### src/rtl/sd_clock_ctrl.sv
// sd_clock_ctrl: sequences SD clock divider changes so the card clock never
// sees a glitch or runt pulse. Starts at INIT_DIV. Later divider changes are
// taken only while the bus is idle. The card clock is gated off while the
// clock is low, the divider is reloaded, and the clock is re-enabled after it
// has settled.
//
// Ports:
//   CLK        system clock, rising edge
//   RST        asynchronous active-high reset
//   REQ_VALID  divider change request, held until accepted
//   REQ_DIV    requested divider, stable while REQ_VALID
//   REQ_READY  request accepted on an edge where REQ_VALID & REQ_READY
//              (combinational)
//   BUS_BUSY   transfer in progress; blocks acceptance
//   SD_CLK_IN  divider output fed back, synchronous to CLK
//   DIVIDER    divider value driven to the clock divider
//   DIV_RST    clock divider reset (divider output held low)
//   CLK_EN     card clock gate enable
//   DONE       one-cycle pulse: requested divider active, card clock running
module sd_clock_ctrl #(
   parameter logic [7:0] INIT_DIV     = 8'd124,
   parameter logic [7:0] SETTLE_EDGES = 8'd8
) (
   input  logic       CLK,
   input  logic       RST,
   input  logic       REQ_VALID,
   input  logic [7:0] REQ_DIV,
   output logic       REQ_READY,
   input  logic       BUS_BUSY,
   input  logic       SD_CLK_IN,
   output logic [7:0] DIVIDER,
   output logic       DIV_RST,
   output logic       CLK_EN,
   output logic       DONE
);

   localparam int unsigned DIV_W = 8;
   localparam logic [DIV_W-1:0] CNT_MAX = '1;

   typedef enum logic [2:0] {
      S_INIT,
      S_RUN,
      S_DRAIN,
      S_LOAD,
      S_SETTLE
   } state_t;

   state_t            state;
   state_t            state_nxt;
   logic [DIV_W-1:0]  pending;
   logic [DIV_W-1:0]  pending_nxt;
   logic [DIV_W-1:0]  count;
   logic [DIV_W-1:0]  count_nxt;
   logic [DIV_W-1:0]  divider_nxt;
   logic              div_rst_nxt;
   logic              clk_en_nxt;
   logic              done_nxt;
   logic              sd_prev;
   logic              sd_rise;
   logic              settled;
   logic              take;

   // Rising edge of the fed-back SD clock, and "settled and clock low" point.
   assign sd_rise = !sd_prev && SD_CLK_IN;
   assign settled = (count >= SETTLE_EDGES) && !SD_CLK_IN;
   assign take    = REQ_VALID && !BUS_BUSY;

   // State register.
   always_ff @(posedge CLK or posedge RST) begin
      if (RST) state <= S_INIT;
      else     state <= state_nxt;
   end

   // Next-state logic.
   always_comb begin
      state_nxt = state;
      case (state)
         S_INIT:   state_nxt = S_SETTLE;
         S_RUN:    if (take && (REQ_DIV != DIVIDER)) state_nxt = S_DRAIN;
         S_DRAIN:  if (!SD_CLK_IN) state_nxt = S_LOAD;
         S_LOAD:   state_nxt = S_SETTLE;
         S_SETTLE: if (settled) state_nxt = S_RUN;
         default:  state_nxt = S_INIT;
      endcase
   end

   // Output logic: ready strobe plus next values of the registered outputs.
   always_comb begin
      REQ_READY   = 1'b0;
      divider_nxt = DIVIDER;
      div_rst_nxt = DIV_RST;
      clk_en_nxt  = CLK_EN;
      done_nxt    = 1'b0;
      pending_nxt = pending;
      count_nxt   = count;
      case (state)
         S_INIT: div_rst_nxt = 1'b0;
         S_RUN: begin
            REQ_READY = !BUS_BUSY;
            if (take) begin
               // Same divider: nothing to reload, acknowledge immediately.
               if (REQ_DIV == DIVIDER) done_nxt    = 1'b1;
               else                    pending_nxt = REQ_DIV;
            end
         end
         S_DRAIN: begin
            // Gate off and reload only while the card clock is low.
            if (!SD_CLK_IN) begin
               clk_en_nxt  = 1'b0;
               divider_nxt = pending;
               div_rst_nxt = 1'b1;
            end
         end
         S_LOAD: begin
            div_rst_nxt = 1'b0;
            count_nxt   = '0;
         end
         S_SETTLE: begin
            if (sd_rise && (count != CNT_MAX)) count_nxt = count + DIV_W'(1);
            if (settled) begin
               clk_en_nxt = 1'b1;
               done_nxt   = 1'b1;
            end
         end
         default: ;
      endcase
   end

   // Datapath and output registers.
   always_ff @(posedge CLK or posedge RST) begin
      if (RST) begin
         DIVIDER <= INIT_DIV;
         DIV_RST <= 1'b1;
         CLK_EN  <= 1'b0;
         DONE    <= 1'b0;
         pending <= INIT_DIV;
         count   <= '0;
         sd_prev <= 1'b0;
      end else begin
         DIVIDER <= divider_nxt;
         DIV_RST <= div_rst_nxt;
         CLK_EN  <= clk_en_nxt;
         DONE    <= done_nxt;
         pending <= pending_nxt;
         count   <= count_nxt;
         sd_prev <= SD_CLK_IN;
      end
   end

endmodule

### config.mk
export PLATFORM = asap7
export DESIGN_NAME = sd_clock_ctrl
export DESIGN_NICKNAME = d
export VERILOG_FILES = /design/src/rtl/sd_clock_ctrl.sv
export SDC_FILE = /design/constraint.sdc
export NUM_CORES = 1
export LEC_CHECK = 0
export BUFFER_PORTS_ARGS = -buffer_cell BUFx2_ASAP7_75t_R
export CAP_MARGIN = 20
export CORE_MARGIN = 1
export CORE_UTILIZATION = 50
export CORNER = BC
export DETAILED_ROUTE_END_ITERATION = 7
export PLACE_DENSITY = 0.74
export SKIP_CTS_REPAIR_TIMING = 1
export SLEW_MARGIN = 40
export SYNTH_ARGS = -nofsm -noshare
export SYNTH_HDL_FRONTEND = slang
export SYNTH_SLANG_ARGS = --single-unit
### constraint.sdc
# times in ps, capacitances in fF
create_clock -name CLK -period 160 [get_ports CLK]
set_input_delay 8 -clock CLK [delete_from_list [all_inputs] [get_ports CLK]]
set_output_delay 8 -clock CLK [all_outputs]
set_load 2 [all_outputs]
==> results of run 1 <==
## worst min-delay path, cell delays in order
cell	delay, ps
BUFx2	10
BUFx2	12
INVx1	5
BUFx3	33
## cells in the mapped netlist, drive strengths merged
| cell type | instances | area share, % |
|---|---|---|
| AND2 | 3 | 1.2 |
| AND3 | 7 | 2.3 |
| AND4 | 6 | 2.4 |
| AND5 | 2 | 0.88 |
| AO21 | 9 | 3.0 |
| AO211 | 8 | 7.0 |
| AO221 | 5 | 3.0 |
| AO32 | 2 | 0.88 |
| AOI21 | 1 | 0.44 |
| BUF | 8 | 2.9 |
| DFFASRHQN | 31 | 44 |
| INV | 40 | 6.7 |
| NAND2 | 13 | 4.3 |
| NOR2 | 6 | 2.0 |
| NOR3 | 1 | 0.61 |
| OA21 | 17 | 6.6 |
| OA211 | 3 | 1.3 |
| OAI22 | 1 | 0.55 |
| OR2 | 1 | 0.33 |
| OR3 | 7 | 2.6 |
| OR4 | 3 | 1.2 |
| OR5 | 1 | 0.44 |
| TIEHI | 1 | 0.17 |
| XOR2 | 8 | 4.8 |
## cell type report
type	count	area [um^2]
repair buffers	64	5.482
clock buffers	7	0.7727
inverters	40	1.837
well taps	52	1.516
flip-flops and latches	31	11.75
fillers	283	15.57
tie cells	31	1.356
multi-input cells	105	12.51
## flip-flops by register name, indices dropped and copies added (netlist names)
| register | flops |
|---|---|
| pending | 8 |
| CLK_EN | 1 |
| DIVIDER | 8 |
| DIV_RST | 1 |
| count | 8 |
| DONE | 1 |
| sd_prev | 1 |
| state | 3 |
## how the worst min path moves through the flow
stage | depth (start not counted) | endpoint | start | slack (ps)
finish | 4 | pending[7] | RST | 4
global route | 4 | pending[4] | REQ_DIV[4] | 3
CTS | 1 | sd_prev | SD_CLK_IN | -27
detailed placement | 1 | sd_prev | SD_CLK_IN | 15
global placement | 1 | sd_prev | SD_CLK_IN | 15
floorplan | 0 | sd_prev | SD_CLK_IN | -2
## placed cells by master (no fill, tap or decap), types with 8 or more instances in the layout
cell and instances:
BUFx2 41, XOR2x2 8, OA21x2 17, AO21x1 9, INVx1 37, NAND2x1 12
BUFx3 21, DFFASRHQNx1 31, AO211x2 8, TIEHIx1 31
## routing by layer
layer | global-route usage, % | wire (um)
M4 | 2.502 | 32
M2 | 14.62 | 190
M3 | 14.26 | 273
M5 | 2.465 | 13
M7 | 0 | 0
M6 | 0 | 0
## power breakdown
group | switching [uW] | internal, uW
registers | 84.8 | 453
clock network | 98.6 | 112
logic | 374 | 467
total | 557 | 1030
## logic make-up (layout without fill, tap and decap cells)
kind of cell	Yosys count	count (layout)	synth area share, %
AOI/OAI and AO/OA	46	47	22.80
xor gates and xnor gates	8	8	4.846
buffers and inverters	48	111	9.581
DFF	31	31	44.38
other	1	31	0.1652
and+or+nand+nor	50	50	18.23
## through the flow
| stage | utilization [%] | cell area (um^2) | hold WS, ps |
|---|---|---|---|
| CTS | 65.73 | 33.39 | -27.13 |
| global placement | 64.21 | 32.62 | 15.01 |
| global route | 69.35 | 35.23 | 2.685 |
| floorplan | - | 27.96 | -1.972 |
| detailed placement | 64.21 | 32.62 | 15.11 |
| finish | 69.35 | 35.23 | 3.534 |
==> impl_metrics.py, run 1 <==
metrics = {
    "clock_network": {
        "clk_latency_ps": 37,
        "cts_buffer_depth": 2,
        "htreeDepth": 2,
        "cts_buffers": 5,
        "cts_root_buf": "BUFx2",
        "clock-sinks": 31,
        "tritoncts": "built",
        "clkTransAtPathRegs_ps": 22,
    },
    "critical_path": {
        "critical-path-top-delay-family": "flip-flops",
        "critPathBufInv": 1,
        "arrival_ps": 198,
        "endpoint": "pending[4]",
        "r2r_start": "DIVIDER[1]",
        "r2r_slack_ps": -13,
        "crit_path_cell_trace": "XOR2x2 > AND4x1 > BUFx3 > AO211x2 > OA21x2",
        "r2r_end": "pending[4]",
        "setup.worst_path.start": "DIVIDER[1]",
        "slowest_stage": "DFFASRHQNx1",
        "crit_path_end_kind": "register",
        "required_ps": 184,
        "cp.depth": 5,
        "crit_path_start_kind": "register",
        "worst_r2r_path_depth": 5,
        "max_stage_delay_ps": 49,
        "critPathMaxFanout": 6,
        "critPathKind": "reg -> reg",
    },
    "synthesis": {
        "ys_seq_area_share_pct": 44.38,
        "netlist_instances": 184,
        "yosys_warnings": 1,
        "syn_avg_cell_area_um2": 0.1439,
        "ys_ff_latch": 31,
        "yosysUniqueCellTypes": 32,
        "syn_area_um2": 26.48,
    },
    "timing": {
        "hold_viol": 0,
        "rsz0062_at_grt": "yes",
        "setup_viol": 26,
        "tightest_slew_ps": 89.05,
        "slew-limit-headroom_pct": 72.17,
        "fin_ws_ps": -13.32,
        "tns_ps": -182.2,
        "post-route-period-util_pct": 108.3,
        "max_freq_mhz": 5770,
        "fin_crit_ps": 173.3,
        "slew_viol_final": 0,
        "fin_skew_ps": 3.588,
    },
    "power": {
        "p_total_uw": 1589,
        "leakagePower_uw": 0.01851,
        "vdd_drop_max_uv": 7634,
        "powerDensity_nw_per_um2": 45100,
    },
    "drt": {
        "wl_um": 510,
        "dr.pass1.iters": 3,
        "drtIter0Drc": 27,
        "final_antenna_net_count": 0,
        "drc": 0,
        "num_vias": 1970,
        "via_per_inst": 5.970,
        "wl_per_cell_um": 1.545,
    },
    "place": {
        "port_buffers": 24,
        "place_inst": 305,
        "dp_hpwl_um": 349.8,
        "gp_congestion": 0.5279,
        "pre_cts_slack_ps": -8.152,
    },
    "cells_and_area": {
        "drive_gt1_share_pct": 45.68,
        "area_growth_pct": 33.04,
        "diodes": 0,
        "fin_cells": 330,
        "final_nets": 291,
    },
    "outcome": {
        "status": "finished with violations",
        "violations": "setup timing",
    },
    "die": {
        "die_x_um": 9.276,
        "ios": 25,
        "fp.coreArea_um2": 50.80,
        "start_util_pct": 52.12,
        "dieHeight_um": 9.276,
        "rows": 26,
        "die-area_um2": 86.04,
    },
    "global_route": {
        "grt_pass1_wl_um": 770,
        "grt_overflow": 0,
        "grt_pass1_vias": 1750,
        "track_usage_pct": 6.947,
        "grt_max_degree": 32,
    },
    "min_path": {
        "hp-class": "in -> async",
    },
    "run": {
        "maxCapViolCount": 0,
    },
}
(Power assumes the default switching activity.)
==> run 2, diff against run 1 <==
- PLACE_DENSITY: 0.74 -> 0.72
- clock period: 160 -> 165 ps (I/O delays scaled with it)
==> run 2 against run 1 <==
  * The flow still finishes with violations (setup timing)
  * Fmax increased by 1.2%
  * Sequential cell count did not move
  * Via count fell by 0.76%
  * Global-route usage increased by 0.058 points
  * Critical path depth is the same
  * Sequential share of layout area grew 0.41 points
  * Worst hold slack better by 1.0 ps
  * Core utilization decreased by 0.83 points
  * Non-clock buffer count is 6 lower
  * Critical path type unchanged
  * Largest cell class unchanged
  * Highest routed layer unchanged
==> impl_metrics.py, run 2 (synthesis results as in run 1) <==
metrics = {
    "drt": {
        "m3_wirelength_um": 254,
        "wl_m2_um": 177,
        "drc": 0,
        "dr_wl_m4_um": 37,
        "wl_per_cell_um": 1.502,
        "dr.pass1.iters": 3,
        "num_vias": 1955,
        "final_antenna_net_count": 0,
        "via_per_inst": 6.015,
        "drtIter0Drc": 41,
        "wl_um": 488,
    },
    "timing": {
        "max_freq_mhz": 5841,
        "hold_viol": 0,
        "fin_skew_ps": 3.515,
        "slew-limit-headroom_pct": 77.26,
        "fin_crit_ps": 171.2,
        "rsz0062_at_grt": "yes",
        "tightest_slew_ps": 72.76,
        "slew_viol_final": 0,
        "fin_ws_ps": -6.208,
        "post-route-period-util_pct": 103.8,
        "setup_viol": 14,
    },
    "die": {
        "fp.coreArea_um2": 50.80,
        "die-area_um2": 86.04,
        "die_x_um": 9.276,
        "ios": 25,
        "start_util_pct": 52.12,
        "dieHeight_um": 9.276,
        "rows": 26,
    },
    "outcome": {
        "status": "finished with violations",
        "violations": "setup timing",
    },
    "place": {
        "port_buffers": 24,
        "gp_congestion": 0.5483,
        "dp_hpwl_um": 364.1,
        "place_inst": 300,
        "dpl-instance-area_um2": 32.24,
    },
    "clock_network": {
        "cts_buffers": 5,
        "clock-sinks": 31,
        "clk_latency_ps": 37,
        "cts_buffer_depth": 2,
        "clkTransAtPathRegs_ps": 23,
        "tritoncts": "built",
        "cts_root_buf": "BUFx2",
        "htreeDepth": 2,
    },
    "cells_and_area": {
        "layout_common_cells": "BUFx2, INVx1, DFFASRHQNx1, TIEHIx1, OA21x2",
        "diodes": 0,
        "fin_cells": 325,
        "final_nets": 285,
        "design_area_um2": 34.80,
        "top_regs": "DIVIDER: 8 flops, count: 8 flops, pending: 8 flops",
        "final_common_cell": "BUFx2",
        "drive_gt1_share_pct": 45.05,
        "post-route-util_pct": 68.51,
        "area_growth_pct": 31.44,
    },
    "run": {
        "maxCapViolCount": 0,
    },
    "critical_path": {
        "required_ps": 189,
        "crit_path_cell_trace": "XOR2x2 > AND4x1 > BUFx6f > AO211x2 > OA21x2",
        "max_stage_delay_ps": 48,
        "arrival_ps": 195,
        "crit_path_end_kind": "register",
        "crit_path_start_kind": "register",
        "slowest_stage": "DFFASRHQNx1",
        "critPathKind": "reg -> reg",
        "critPathMaxFanout": 12,
    },
    "power": {
        "vdd_drop_max_uv": 7222,
        "p_total_uw": 1489,
        "powerDensity_nw_per_um2": 42780,
        "leakagePower_uw": 0.01802,
    },
    "global_route": {
        "grt_pass1_wl_um": 774,
        "grt_pass1_vias": 1739,
        "grt_overflow": 0,
        "track_usage_pct": 7.005,
        "grt_max_degree": 16,
    },
    "min_path": {
        "hp-class": "in -> reg",
    },
}
-- run 2: changes by cell type in the layout (fill, tap and decap cells not counted) --
cell    before  now
BUFx3       21   14
INVx4        1    0
NOR2x2       0    1
NOR2x1       6    5
BUFx2       41   42
INVx3        1    3
-- run 2: power by group --
group	total [uW]	internal, uW	switching (uW)
clock network	211	112	99.6
logic	752	407	346
registers	525	439	86.1
-- run 2: area by class of cell --
| class | count | area (um^2) |
|---|---|---|
| tap | 52 | 1.516 |
| clock buffer | 7 | 0.7727 |
| sequential | 31 | 11.75 |
| inverter | 40 | 1.823 |
| fill | 254 | 15.99 |
| tie | 31 | 1.356 |
| multi-input combinational | 105 | 12.57 |
| clock inverter | 1 | 0.07290 |
| timing repair buffer | 58 | 4.943 |
-- run 2: worst paths after layout --
check,cells after the start,from,endpoint,slack [ps]
max,5,DIVIDER[4],pending[6],-6
min,4,REQ_DIV[5],pending[5],5
max reg2reg,5,DIVIDER[4],pending[6],-6
min reg2reg,2,pending[6],DIVIDER[6],48
max in group asynchronous,5,RST,DIVIDER[3],98
min in group asynchronous,4,RST,pending[1],7
-- run 2: metrics by stage --
step | setup WS (ps) | hold slack (ps) | setup TNS, ps
floorplan | -11.90 | -1.722 | -134.3
global placement | -1.970 | 15.30 | -5.331
detailed placement | -2.700 | 15.10 | -18.99
CTS | -19.74 | -27.37 | -88.82
global route | -11.15 | 3.226 | -111.3
finish | -6.208 | 4.532 | -50.92
-- run 2: worst max-delay path, delay by kind of cell (launching register included) --
kind,cells,cell delay (ps)
xor gates and xnor gates,1,28
and+or+nand+nor,1,24
AOI/OAI and AO/OA,2,38
DFF,1,48
buffers and inverters,1,18
-- run 2: routing by layer --
metal  share of wire, %  global-route usage [%]  up-vias
M3                   52                   14.30       86
M2                   36                   14.66     1082
M7                    0                       0        -
M5                  3.9                   2.416        0
M4                  7.6                   2.786       24
M1                    -                       -      763
M6                    0                       0        0
